File: src/rtl/excess3_pkg.sv
// Shared types and constants for the Excess-3 coding blocks.
// ex3_width() gives the smallest result width that holds every DIGITS-digit value.
package excess3_pkg;

    typedef enum logic {
        ACCUM = 1'b0,
        DONE  = 1'b1
    } ex3_state_e;

    localparam logic [3:0] EX3_OFFSET = 4'd3;
    localparam logic [3:0] EX3_MIN    = 4'd3;
    localparam logic [3:0] EX3_MAX    = 4'd12;

    // ceil(log2(10^digits)): bits needed for values 0 .. 10^digits-1.
    function automatic int ex3_width(input int digits);
        longint unsigned pow10;
        int              w;
        pow10 = 1;
        for (int i = 0; i < digits; i++) begin
            pow10 = pow10 * 10;
        end
        w = 0;
        while ((longint'(1) << w) < pow10) begin
            w++;
        end
        return (w < 1) ? 1 : w;
    endfunction

endpackage

File: src/rtl/excess3_digit_decode.sv
// Combinational Excess-3 digit decoder: 4-bit code to digit value plus illegal flag.
// Illegal codes decode to value 0 so downstream arithmetic stays well-defined.
module excess3_digit_decode
    import excess3_pkg::*;
(
    input  logic [3:0] code_i,
    output logic [3:0] digit_o,
    output logic       illegal_o
);

    // NOTE: every output gets a default first so no path through the block leaves a latch.
    always_comb begin
        digit_o   = 4'd0;
        illegal_o = 1'b1;
        if (code_i >= EX3_MIN && code_i <= EX3_MAX) begin
            digit_o   = code_i - EX3_OFFSET;
            illegal_o = 1'b0;
        end
    end

endmodule

File: src/rtl/excess3_to_binary_serial.sv
// Digit-serial Excess-3 to binary converter: MSD first, acc = acc*10 + d per accepted digit.
// Result and sticky error are held in DONE until the consumer handshakes.
module excess3_to_binary_serial
    import excess3_pkg::*;
#(
    parameter int DIGITS = 4,
    parameter int OUT_W  = 14
) (
    input  logic             clk,
    input  logic             rst,
    input  logic             in_valid,
    output logic             in_ready,
    input  logic [3:0]       in_digit,
    input  logic             in_last,
    output logic             out_valid,
    input  logic             out_ready,
    output logic [OUT_W-1:0] out_bin,
    output logic             out_err
);

    localparam int CNT_W = (DIGITS > 1) ? $clog2(DIGITS) : 1;
    localparam logic [CNT_W-1:0] CNT_LAST = CNT_W'(DIGITS - 1);

    if (DIGITS < 1) begin : g_bad_digits
        $error("excess3_to_binary_serial: DIGITS must be at least 1");
    end
    if (OUT_W < ex3_width(DIGITS)) begin : g_bad_width
        $error("excess3_to_binary_serial: OUT_W too small for DIGITS");
    end

    ex3_state_e       state_q;
    logic [OUT_W-1:0] acc_q;
    logic [OUT_W-1:0] acc_d;
    logic [CNT_W-1:0] cnt_q;
    logic             err_q;

    logic [3:0]       dec_digit;
    logic             dec_illegal;
    logic [OUT_W+3:0] acc_ext;
    logic [OUT_W+3:0] acc_wide;
    logic             accept;
    logic             frame_end;

    excess3_digit_decode u_decode (
        .code_i   (in_digit),
        .digit_o  (dec_digit),
        .illegal_o(dec_illegal)
    );

    // Multiply by ten as shift-and-add, with 4 guard bits before truncation.
    assign acc_ext  = {4'b0000, acc_q};
    assign acc_wide = (acc_ext << 3) + (acc_ext << 1) + (OUT_W + 4)'(dec_digit);
    assign acc_d    = OUT_W'(acc_wide);

    assign accept    = in_valid && (state_q == ACCUM);
    assign frame_end = in_last || (cnt_q == CNT_LAST);

    // NOTE: all sequential state uses non-blocking assignments so every register samples pre-edge values.
    always_ff @(posedge clk or posedge rst) begin
        if (rst) begin
            state_q <= ACCUM;
            acc_q   <= '0;
            cnt_q   <= '0;
            err_q   <= 1'b0;
        end else begin
            case (state_q)
                ACCUM: begin
                    if (accept) begin
                        acc_q <= acc_d;
                        err_q <= err_q | dec_illegal;
                        if (frame_end) begin
                            state_q <= DONE;
                        end else begin
                            cnt_q <= cnt_q + 1'b1;
                        end
                    end
                end
                DONE: begin
                    if (out_ready) begin
                        state_q <= ACCUM;
                        acc_q   <= '0;
                        cnt_q   <= '0;
                        err_q   <= 1'b0;
                    end
                end
                default: state_q <= ACCUM;
            endcase
        end
    end

    // Handshake flags come straight from the state register: no input-to-output paths.
    assign in_ready  = (state_q == ACCUM);
    assign out_valid = (state_q == DONE);
    assign out_bin   = acc_q;
    assign out_err   = err_q;

endmodule

File: config.mk
export PLATFORM = ihp-sg13g2
export DESIGN_NAME = excess3_to_binary_serial
export DESIGN_NICKNAME = d
export VERILOG_FILES = /design/src/rtl/excess3_pkg.sv /design/src/rtl/excess3_digit_decode.sv /design/src/rtl/excess3_to_binary_serial.sv
export SDC_FILE = /design/constraint.sdc
export NUM_CORES = 1
export LEC_CHECK = 0
export BUFFER_PORTS_ARGS = -buffer_cell sg13g2_buf_4
export CAP_MARGIN = 30
export CORE_MARGIN = 25
export CORE_UTILIZATION = 61
export CTS_CLUSTER_DIAMETER = 100
export CTS_CLUSTER_SIZE = 8
export DETAILED_ROUTE_END_ITERATION = 8
export PLACE_DENSITY_LB_ADDON = 0.25
export SKIP_CTS_REPAIR_TIMING = 1
export SLEW_MARGIN = 15
export SYNTH_ARGS = -nofsm -noshare
export SYNTH_HDL_FRONTEND = slang
export SYNTH_SLANG_ARGS = --single-unit
File: constraint.sdc
create_clock -name clk -period 1.9 [get_ports clk]
set_input_delay 0.285 -clock clk [delete_from_list [all_inputs] [get_ports clk]]
set_output_delay 0.285 -clock clk [all_outputs]
set_load 0.02 [all_outputs]
==> results of run 1 <==
-- per-stage QoR --
stage / util (%) / cell area (sq um) / worst slack [ns] / cells
3_3_place_gp: 69.78 / 4077 / 0.1124 / 341
3_5_place_dp: 69.78 / 4077 / 0.02356 / 341
2_1_floorplan: - / 3689 / 0.3493 / 305
4_1_cts: 71.21 / 4160 / 0.1152 / 348
5_1_grt: 71.65 / 4186 / 0.02254 / 351
6_report: 71.65 / 4186 / 0.1373 / 351
-- power by group --
group	internal [W]	switching, W	total [W]
Sequential	0.000724	0.000138	0.000862
Combinational	0.000626	0.000895	0.00152
Clock	0.0000999	0.0000939	0.000194
-- cells by family (layout without fill, tap and decap cells) --
group | after synthesis | count (layout) | synth area share (%)
muxes | 2 | 2 | 1.033
xor gates and xnor gates | 24 | 24 | 9.445
AOI/OAI and AO/OA | 85 | 85 | 23.70
and+or+nand+nor | 139 | 139 | 33.89
DFF | 18 | 18 | 23.91
buffers and inverters | 37 | 83 | 8.019
-- layout by cell type, fill, tap and decap left out, types with 7 or more instances in the layout --
cell type  count
inv_1         19
a221oi_1      10
buf_1         29
dfrbpq_1      18
xor2_1        12
nand3_1       15
nand2b_1      13
nor3_1         7
and2_1         7
buf_4         30
xnor2_1       12
nand2_1       33
a21o_1         8
o21ai_1       33
or2_1          7
a22oi_1       11
nand4_1        8
nor2_1        22
a21oi_1       23
-- area by class of cell --
class,instances,share of cell area [%]
multi-input cells,250,59.99
flip-flops and latches,18,21.07
repair buffers,58,14.56
inverters,18,2.384
clock buffers,5,1.734
clock inverters,2,0.2601
-- per-layer routing --
metal   up-vias  global-route usage [%]
Metal1     1183                       -
Metal2     1074                   18.10
Metal3       97                   10.81
Metal4        0                  0.2619
Metal5        -                       0
-- state kept, by name (all words and copies together) (netlist names) --
| name | flops |
|---|---|
| out_bin | 14 |
| cnt_q | 2 |
| out_err | 1 |
| out_valid | 1 |
-- worst reg2reg max path: stages (launching register included) --
cell and delay [ns]:
dfrbpq_1 0.25, a21oi_1 0.13, or4_1 0.13, nand3_1 0.18, a221oi_1 0.37, o21ai_1 0.15, buf_2 0.13, a21oi_1 0.10
or2_1 0.11, nand4_1 0.09
-- final timing paths --
kind | from | end | slack [ns] | cells after the start
worst max-delay path | out_bin[0]$_DFFE_PP0P_ | out_bin[11]$_DFFE_PP0P_ | 0.14 | 9
worst min-delay path | in_last | out_valid$_DFF_PP0_ | 0.29 | 3
worst max register to register | out_bin[0]$_DFFE_PP0P_ | out_bin[11]$_DFFE_PP0P_ | 0.14 | 9
worst min register to register | out_err$_DFFE_PP0P_ | out_err$_DFFE_PP0P_ | 0.32 | 2
max in group asynchronous | rst | out_bin[8]$_DFFE_PP0P_ | 1.22 | 3
min in group asynchronous | rst | out_valid$_DFF_PP0_ | 0.38 | 2
==> reports/metrics.csv, run 1 <==
metric,value,unit
HPWL Detailed,6451,microns
CP Data Required Time,1.96,ns
achievable frequency,567.3,MHz
Area contributors post-synth,"dfrbpq_1 24%, o21ai_1 8.1%, nand2_1 6.5%",
Synth Cell Area,3689,sq um
RSZ-0062 raised after global routing,false,
Max Slew Vio Count,0,
worst vdd ir,5.764,mV
vias after detailed routing,2354,
Top delay family on crit path,compound AO/OA/AOI/OAI gates,
status,"complete, no violations",
post-synth top area share,23.91,%
row count,20,
Yosys warning total,1,
most frequent CP cell,a21oi_1,
Ant. Diodes,0,
Die H,127.8,microns
Final ANT Viol Nets,0,
fin crit share,92.78,%
GP Congestion,0.4995,
synthesized area per cell,12.09,sq um
routed wl Metal3,3634,microns
clock buffer depth,2,
grt ovf,0,
final setup fails,0,
maximum fanout along the worst path,8,
Fillers,312,
final WL,8048,microns
sequential share of the synthesized area,23.91,%
Min Hold Slack,0.2891,ns
DR DRC count,0,
Synth Instances,305,
Synth Net Count,314,
synthesized flop and latch total,18,
WP buf/inv,1,
# IOs,26,
area grow syn2layout,13.48,%
H-tree levels,2,
Die ar.,16320,sq um
final-report hold violation count,0,
Initial DRT Pass Iterations,4,
clk slew on worst S/H paths,0.04,ns
Hold/Removal Path Class,input pin to flop,
Fin Setup TNS,0,ns
crit end category,flop,
Vias/cell,6.707,
die width,127.8,microns
nets@finish,360,
clk sinks,18,
critical path class,flop to flop,
wire length per cell,22.93,microns
P_leak,120.8,nW
Clock Root Buffer,buf_4,
multi-input gate area in the final layout,2511,sq um
Synth cell types,36,
clk_skew,0.004645,ns
slew at the pin closest to its max-slew limit,0.3342,ns
TritonCTS clock tree,built,
critical-path cell with the highest stage delay,a221oi_1,
pin count of the biggest net entering global routing,9,
Initial DRC Count,197,
relative slew slack,86.67,%
Port Buffer Count,25,
crit-path cells,a21oi_1 > or4_1 > nand3_1 > a221oi_1 > o21ai_1 > buf_2 > a21oi_1 > or2_1 > nand4_1,
Num CTS Buffers,5,
CP Launch Type,flop,
Power per Cell Area,615.4,nW/um^2
global-route wire length before repair,13260,microns
number of global-route vias before repair,2235,
gr usage total,7.069,%
Reg area,881.8,sq um
arrival time of the worst setup path,1.82,ns
DR top layer,Metal4,
Synth Flop Type,dfrbpq_1,
max-fanout violation count,0,
Metal2 WL,3884,microns
critical path's largest stage delay,0.37,ns
# Taps,0,
share of layout cells above drive strength 1,11.68,%
"area leader, netlist",dfrbpq_1,
Max-Cap Viols,0,
Routed Metal4 length,529,microns
Synth top cells by count,"33 x nand2_1, 33 x o21ai_1, 23 x a21oi_1",
Period minus WS final,1.763,ns
Core Region,5842,sq um
antenna violations before repair,0,
Starting Density,63.14,%
Final Power,0.002576,W
Worst-Skew Late Latency,0.19,ns
(Power assumes the default switching activity.)
==> inputs of run 2 (changes only) <==
--- a/config.mk
+++ b/config.mk
@@ -12,9 +12,8 @@
 export CTS_CLUSTER_DIAMETER = 100
 export CTS_CLUSTER_SIZE = 8
 export DETAILED_ROUTE_END_ITERATION = 8
-export PLACE_DENSITY_LB_ADDON = 0.25
+export PLACE_DENSITY_LB_ADDON = 0.05
 export SKIP_CTS_REPAIR_TIMING = 1
-export SLEW_MARGIN = 15
 export SYNTH_ARGS = -nofsm -noshare
 export SYNTH_HDL_FRONTEND = slang
 export SYNTH_SLANG_ARGS = --single-unit
==> constraint.sdc (replaced) <==
create_clock -name clk -period 2 [get_ports clk]
set_input_delay 0.3 -clock clk [delete_from_list [all_inputs] [get_ports clk]]
set_output_delay 0.3 -clock clk [all_outputs]
set_load 0.02 [all_outputs]
==> run 2 against run 1 <==
  * Core utilization decreased by 0.62 points
  * Largest cell class unchanged
  * Sequential power decreased by 5.5%
  * Largest power group unchanged
  * Global-route usage decreased by 0.22 points
  * Design area decreased by 0.87%
  * Clock skew increased by 0.0057 ns
  * Setup slack improved by 0.039 ns
  * Critical endpoint is now out_bin[12]$_DFFE_PP0P_
  * Register-to-register slack improved by 0.04 ns
==> reports/metrics.csv, run 2 (synthesized netlist as in run 1, its figures left out) <==
metric,value,unit,change
max FFs per register,14,,unchanged
number of global-route vias before repair,2247,,was 2235
area grow syn2layout,12.49,%,was 13.48%
Die H,127.8,microns,unchanged
Ant. Diodes,0,,unchanged
critical path class,flop to flop,,unchanged
arrival time of the worst setup path,1.88,ns,was 1.82 ns
crit end category,flop,,unchanged
Hold/Removal Path Class,input pin to flop,,unchanged
GP Congestion,0.4786,,was 0.4995
GRT Max-Usage Layer,Metal2,,unchanged
Hold Crit Start,in_last,,unchanged
fin crit share,91.20,%,was 92.78%
Max-Cap Viols,0,,unchanged
achievable frequency,548.2,MHz,was 567.3 MHz
clk sinks,18,,unchanged
die width,127.8,microns,unchanged
status,"complete, no violations",,unchanged
RR Endpoint,out_bin[12]$_DFFE_PP0P_,,was out_bin[11]$_DFFE_PP0P_
clock buffer depth,2,,unchanged
max-fanout violation count,0,,unchanged
Fillers,320,,was 312
Metal3 Usage GRT,10.67,%,was 10.81%
slew at the pin closest to its max-slew limit,0.3524,ns,was 0.3342 ns
Port Buffer Count,25,,unchanged
Worst R2R Setup Slack,0.18,ns,was 0.14 ns
final WL,7889,microns,was 8048 microns
Initial DRT Pass Iterations,4,,unchanged
Starting Density,63.14,%,unchanged
HPWL Detailed,6360,microns,was 6451 microns
global-route wire length before repair,13130,microns,was 13260 microns
pin count of the biggest net entering global routing,9,,unchanged
share of layout cells above drive strength 1,10.66,%,was 11.68%
Hold Path Sink,out_valid$_DFF_PP0_,,unchanged
RSZ-0062 raised after global routing,false,,unchanged
CP Data Required Time,2.06,ns,was 1.96 ns
TritonCTS clock tree,built,,unchanged
Final ANT Viol Nets,0,,unchanged
cell count of the worst reg-to-reg path,10,,was 9
antenna violations before repair,0,,unchanged
vias after detailed routing,2241,,was 2354
WHS Path Cells,3,,unchanged
row count,20,,unchanged
# IOs,26,,unchanged
Fin Setup TNS,0,ns,unchanged
Clock Root Buffer,buf_4,,unchanged
Period minus WS final,1.824,ns,was 1.763 ns
wire length per cell,22.73,microns,was 22.93 microns
Power per Cell Area,582.0,nW/um^2,was 615.4 nW/um^2
relative slew slack,85.95,%,was 86.67%
Post-Route Utilization,71.02,%,was 71.65%
DR DRC count,0,,unchanged
clk_skew,0.01033,ns,was 0.004645 ns
nets@finish,356,,was 360
P_leak,124.0,nW,was 120.8 nW
Metal4 GRT Util,0.1164,%,was 0.2619%
worst reg2reg path startpoint,out_bin[5]$_DFFE_PP0P_,,was out_bin[0]$_DFFE_PP0P_
CP Launch Type,flop,,unchanged
Worst-Skew Late Latency,0.19,ns,about the same
Max Slew Vio Count,0,,unchanged
H-tree levels,2,,unchanged
worst vdd ir,3.914,mV,was 5.764 mV
final-report hold violation count,0,,unchanged
# Taps,0,,unchanged
final setup fails,0,,unchanged
Die ar.,16320,sq um,unchanged
Initial DRC Count,98,,was 197
Num CTS Buffers,5,,unchanged
Core Region,5842,sq um,unchanged
maximum fanout along the worst path,8,,unchanged
Vias/cell,6.458,,was 6.707
grt ovf,0,,unchanged
Metal2 usage,17.43,%,was 18.10%
most frequent cells in the layout,"33 x nand2_1, 33 x o21ai_1, 30 x buf_4, 29 x buf_1, 23 x a21oi_1",,unchanged
clk slew on worst S/H paths,0.05,ns,was 0.04 ns
gr usage total,6.854,%,was 7.069%
-- run 2: cell type report --
cell class | instances | area, sq um | share of cell area (%)
clock buffer | 5 | 72.58 | 1.749
timing repair buffer | 54 | 573.4 | 13.82
sequential | 18 | 881.8 | 21.25
inverter | 18 | 99.79 | 2.405
clock inverter | 2 | 10.89 | 0.2624
multi-input combinational | 250 | 2511 | 60.52
-- run 2: stage by stage --
step,hold WS [ns],worst slack [ns],instance area [sq um],std cells,total power (W)
CTS,0.3093,0.1982,4150,347,0.002413
detailed placement,0.3111,0.1157,4066,340,0.002226
global placement,0.2986,0.1589,4066,340,0.002208
floorplan,0.2877,0.4414,3689,305,0.001828
finish,0.3101,0.1760,4150,347,0.002415
global route,0.3226,0.02967,4150,347,0.002609
-- run 2: layer usage --
layer	part of all wire (%)	routed length (microns)
Metal2	51	4023
Metal3	45	3539
Metal4	4.1	326
Metal5	0	0
-- run 2: power breakdown --
| group | internal [W] | switching (W) |
|---|---|---|
| combinational | 0.000575 | 0.000839 |
| clock | 0.0000950 | 0.0000906 |
| sequential | 0.000687 | 0.000128 |
| total | 0.00136 | 0.00106 |
-- run 2: worst max path at each step --
stage | start | endpoint | slack (ns) | cells past startpoint
CTS | out_bin[5]$_DFFE_PP0P_ | out_bin[12]$_DFFE_PP0P_ | 0.20 | 10
finish | out_bin[5]$_DFFE_PP0P_ | out_bin[12]$_DFFE_PP0P_ | 0.18 | 10
global route | out_bin[0]$_DFFE_PP0P_ | out_bin[11]$_DFFE_PP0P_ | 0.03 | 8
detailed placement | in_digit[3] | out_bin[11]$_DFFE_PP0P_ | 0.12 | 9
global placement | in_digit[3] | out_bin[11]$_DFFE_PP0P_ | 0.16 | 9
floorplan | in_digit[0] | out_bin[11]$_DFFE_PP0P_ | 0.44 | 8
-- run 2: critical path: stages, from the launching register on --
cell      delay [ns]
dfrbpq_1        0.22
buf_1           0.18
buf_1           0.14
inv_1           0.12
a22oi_1         0.25
a22oi_1         0.17
a21o_1          0.16
or4_1           0.22
nand4_1         0.06
mux2_1          0.10
nand3_1         0.07
==> inputs of run 3 (changes only) <==
--- a/config.mk
+++ b/config.mk
@@ -7,13 +7,16 @@
 export LEC_CHECK = 0
 export BUFFER_PORTS_ARGS = -buffer_cell sg13g2_buf_4
 export CAP_MARGIN = 30
+export CORE_ASPECT_RATIO = 0.6
 export CORE_MARGIN = 25
-export CORE_UTILIZATION = 61
+export CORE_UTILIZATION = 62
 export CTS_CLUSTER_DIAMETER = 100
 export CTS_CLUSTER_SIZE = 8
 export DETAILED_ROUTE_END_ITERATION = 8
-export PLACE_DENSITY_LB_ADDON = 0.05
+export PLACE_DENSITY = 0.91
+export SETUP_SLACK_MARGIN = 0.2
 export SKIP_CTS_REPAIR_TIMING = 1
 export SYNTH_ARGS = -nofsm -noshare
 export SYNTH_HDL_FRONTEND = slang
+export SYNTH_HIERARCHICAL = 1
 export SYNTH_SLANG_ARGS = --single-unit
==> run 3 against run 2 <==
  * The run now ends with setup timing unresolved
  * Sequential cell count unchanged
  * Setup slack worse by 0.74 ns
  * Clock power about the same
  * First-iteration DRC count rose to 4.3 times the previous value
  * Design area up 26%
  * Clock skew down 0.0058 ns
  * Core utilization up 12 points
  * Non-clock buffer count up 77
  * Register-to-register slack worse by 0.57 ns
  * Cell count up 32%
  * Synthesized cell count up 11%
  * Fmax down 29%
  * Largest power group unchanged
  * Highest routed layer is now Metal5
==> reports/metrics.csv, run 3 <==
metric,value,unit,change
GP Congestion,0.5520,,was 0.4786
achievable frequency,390.8,MHz,was 548.2 MHz
status,finished with violations,,"was complete, no violations"
"Design Area, Final",5236,sq um,was 4150 sq um
Synth cell types,37,,was 36
Power per Cell Area,569.2,nW/um^2,was 582.0 nW/um^2
RSZ-0062 raised after global routing,true,,was false
Yosys warning total,4,,was 1
Metal2 WL,5681,microns,was 4023 microns
Post-Route Utilization,82.74,%,was 71.02%
antenna violations before repair,0,,unchanged
Clock Root Buffer,buf_4,,unchanged
area post-placement,4875,sq um,was 4066 sq um
CP Launch Type,input pin,,was flop
H-tree levels,2,,unchanged
Synth Cell Area,4126,sq um,was 3689 sq um
# IOs,26,,unchanged
worst vdd ir,5.737,mV,was 3.914 mV
Num CTS Buffers,5,,unchanged
clk sinks,18,,unchanged
Period minus WS final,2.559,ns,was 1.824 ns
Port Buffer Count,25,,unchanged
clk_skew,0.004507,ns,was 0.01033 ns
max-fanout violation count,0,,unchanged
Synth top cells by count,"54 x nand2_1, 40 x o21ai_1, 26 x a21oi_1",,"was 33 x nand2_1, 33 x o21ai_1, 23 x a21oi_1"
Initial DRT Pass Iterations,5,,was 4
# Taps,0,,unchanged
wire length per cell,32.10,microns,was 22.73 microns
arrival time of the worst setup path,2.62,ns,was 1.88 ns
relative slew slack,89.39,%,was 85.95%
Fillers,236,,was 320
Worst-Skew Late Latency,0.19,ns,about the same
gr usage total,8.853,%,was 6.854%
Initial DRC Count,420,,was 98
critical-path cell with the highest stage delay,nor3_1,,was a22oi_1
Routed Metal4 length,2419,microns,was 326 microns
clk slew on worst S/H paths,0.04,ns,was 0.05 ns
critical path's largest stage delay,0.20,ns,was 0.25 ns
Max-Cap Viols,0,,unchanged
HPWL Detailed,8826,microns,was 6360 microns
Synth Flop Type,dfrbpq_1,,unchanged
Die ar.,17580,sq um,was 16320 sq um
Core Region,6329,sq um,was 5842 sq um
share of layout cells above drive strength 1,15.97,%,was 10.66%
grt ovf,0,,unchanged
nets@finish,466,,was 356
global-route wire length before repair,18050,microns,was 13130 microns
routed wl Metal3,6368,microns,was 3539 microns
pin count of the biggest net entering global routing,9,,unchanged
Synth Net Count,348,,was 314
PnR worst setup slack,-0.5591,ns,was 0.1760 ns
max FFs per register,14,,unchanged
Die H,113.2,microns,was 127.8 microns
Final ANT Viol Nets,0,,unchanged
clock buffer depth,2,,unchanged
fin crit share,128.0,%,was 91.20%
final setup fails,6,,was 0
"most common cell after layout, fill and taps aside",buf_1,,
slew at the pin closest to its max-slew limit,0.2660,ns,was 0.3524 ns
crit-path cells,buf_8 > nand2_2 > o21ai_1 > buf_2 > buf_1 > or3_2 > a21oi_1 > a21oi_1 > a221oi_1 > buf_2 > buf_1 > a22oi_1 > nor3_1 > a21oi_1 > buf_1 > a22oi_1 > nand2b_1 > nand3_1 > o21ai_1,,was buf_1 > buf_1 > inv_1 > a22oi_1 > a22oi_1 > a21o_1 > or4_1 > nand4_1 > mux2_1 > nand3_1
crit end category,flop,,unchanged
row count,16,,was 20
critical path class,input pin to flop,,was flop to flop
post-synth top area share,21.37,%,was 23.91%
number of global-route vias before repair,2872,,was 2247
"count leader, synth",nand2_1,,
final-report hold violation count,0,,unchanged
maximum fanout along the worst path,5,,was 8
Vias/cell,7.505,,was 6.458
area grow syn2layout,26.91,%,was 12.49%
"area leader, netlist",dfrbpq_1,,unchanged
Max Slew Vio Count,0,,unchanged
Ant. Diodes,0,,unchanged
failing checks,setup timing,,
synthesized area per cell,12.17,sq um,was 12.09 sq um
synthesized flop and latch total,18,,unchanged
CP Data Required Time,2.06,ns,about the same
Top delay family on crit path,compound AO/OA/AOI/OAI gates,,unchanged
vias after detailed routing,3430,,was 2241
Area contributors post-synth,"dfrbpq_1 21%, nand2_1 9.5%, o21ai_1 8.8%",,"was dfrbpq_1 24%, o21ai_1 8.1%, nand2_1 6.5%"
sequential share of the synthesized area,21.37,%,was 23.91%
die width,155.3,microns,was 127.8 microns
WP buf/inv,6,,was 3
Starting Density,65.19,%,was 63.14%
most frequent cells in the layout,"85 x buf_1, 53 x nand2_1, 40 x o21ai_1, 27 x buf_4, 23 x nor2_1",,"was 33 x nand2_1, 33 x o21ai_1, 30 x buf_4, 29 x buf_1, 23 x a21oi_1"
final WL,14670,microns,was 7889 microns
P_leak,113.2,nW,was 124.0 nW
TritonCTS clock tree,built,,unchanged
DR DRC count,0,,unchanged
Synth Instances,339,,was 305
Hold/Removal Path Class,input pin to flop,,unchanged
## run 3: cell count changes after synthesis, moves of 4 or more
cell	before	now
nand2b_1	13	8
buf_1	14	7
a21o_1	8	4
buf_8	3	7
xnor2_1	12	21
nor4_1	4	8
nand2_1	33	54
buf_4	1	5
o21ai_1	33	40
## run 3: cell families (layout without fill, tap and decap cells)
| group | count (synthesis) | count (layout) | synth area share [%] |
|---|---|---|---|
| AOI/OAI and AO/OA | 94 | 94 | 23.30 |
| xor gates and xnor gates | 31 | 31 | 10.91 |
| buffers and inverters | 40 | 158 | 10.77 |
| DFF | 18 | 18 | 21.37 |
| muxes | 3 | 3 | 1.319 |
| and+or+nand+nor | 153 | 153 | 32.32 |
## run 3: area by class of cell
cell class / instances / area (sq um) / area share [%]
Inverter: 20 / 110.7 / 2.114
Clock inverter: 2 / 10.89 / 0.2079
Clock buffer: 5 / 72.58 / 1.386
Timing Repair Buffer: 131 / 1292 / 24.67
Multi-Input combinational cell: 281 / 2869 / 54.78
Sequential cell: 18 / 881.8 / 16.84
## run 3: where the power goes
group	internal, W	switching, W
combinational	0.000760	0.00120
clock	0.0000950	0.0000906
sequential	0.000678	0.000162
## run 3: final timing paths
path                                         startpoint  depth (start not counted)                       to  slack, ns
worst max-delay path                        in_digit[1]                         19  out_bin[13]$_DFFE_PP0P_      -0.56
worst min-delay path                          out_ready                          2     cnt_q[1]$_DFFE_PP0P_       0.29
worst max register to register   out_bin[1]$_DFFE_PP0P_                         15  out_bin[13]$_DFFE_PP0P_      -0.39
worst min register to register  out_bin[11]$_DFFE_PP0P_                          2  out_bin[11]$_DFFE_PP0P_       0.37
max in group asynchronous                           rst                          3  out_bin[10]$_DFFE_PP0P_       1.22
min in group asynchronous                           rst                          2      out_valid$_DFF_PP0_       0.47
## run 3: layer usage
layer | track usage (%) | share of wire [%] | vias up
Metal1 | - | - | 1434
Metal3 | 14.14 | 43 | 409
Metal4 | 1.039 | 16 | 35
Metal2 | 21.27 | 39 | 1552
Metal5 | 0 | 1.4 | -
## run 3: stage by stage
stage	setup TNS, ns	hold slack [ns]	worst slack [ns]	std cells	power [W]
after floorplan	-1.049	0.2885	-0.4224	339	0.001981
after global placement	-1.737	0.2888	-0.3971	431	0.002419
after detailed placement	-2.258	0.2919	-0.4964	431	0.002506
after CTS	-1.284	0.2828	-0.3172	438	0.002719
after global routing	-3.096	0.2756	-0.6945	457	0.003111
final	-2.445	0.2858	-0.5591	457	0.002980
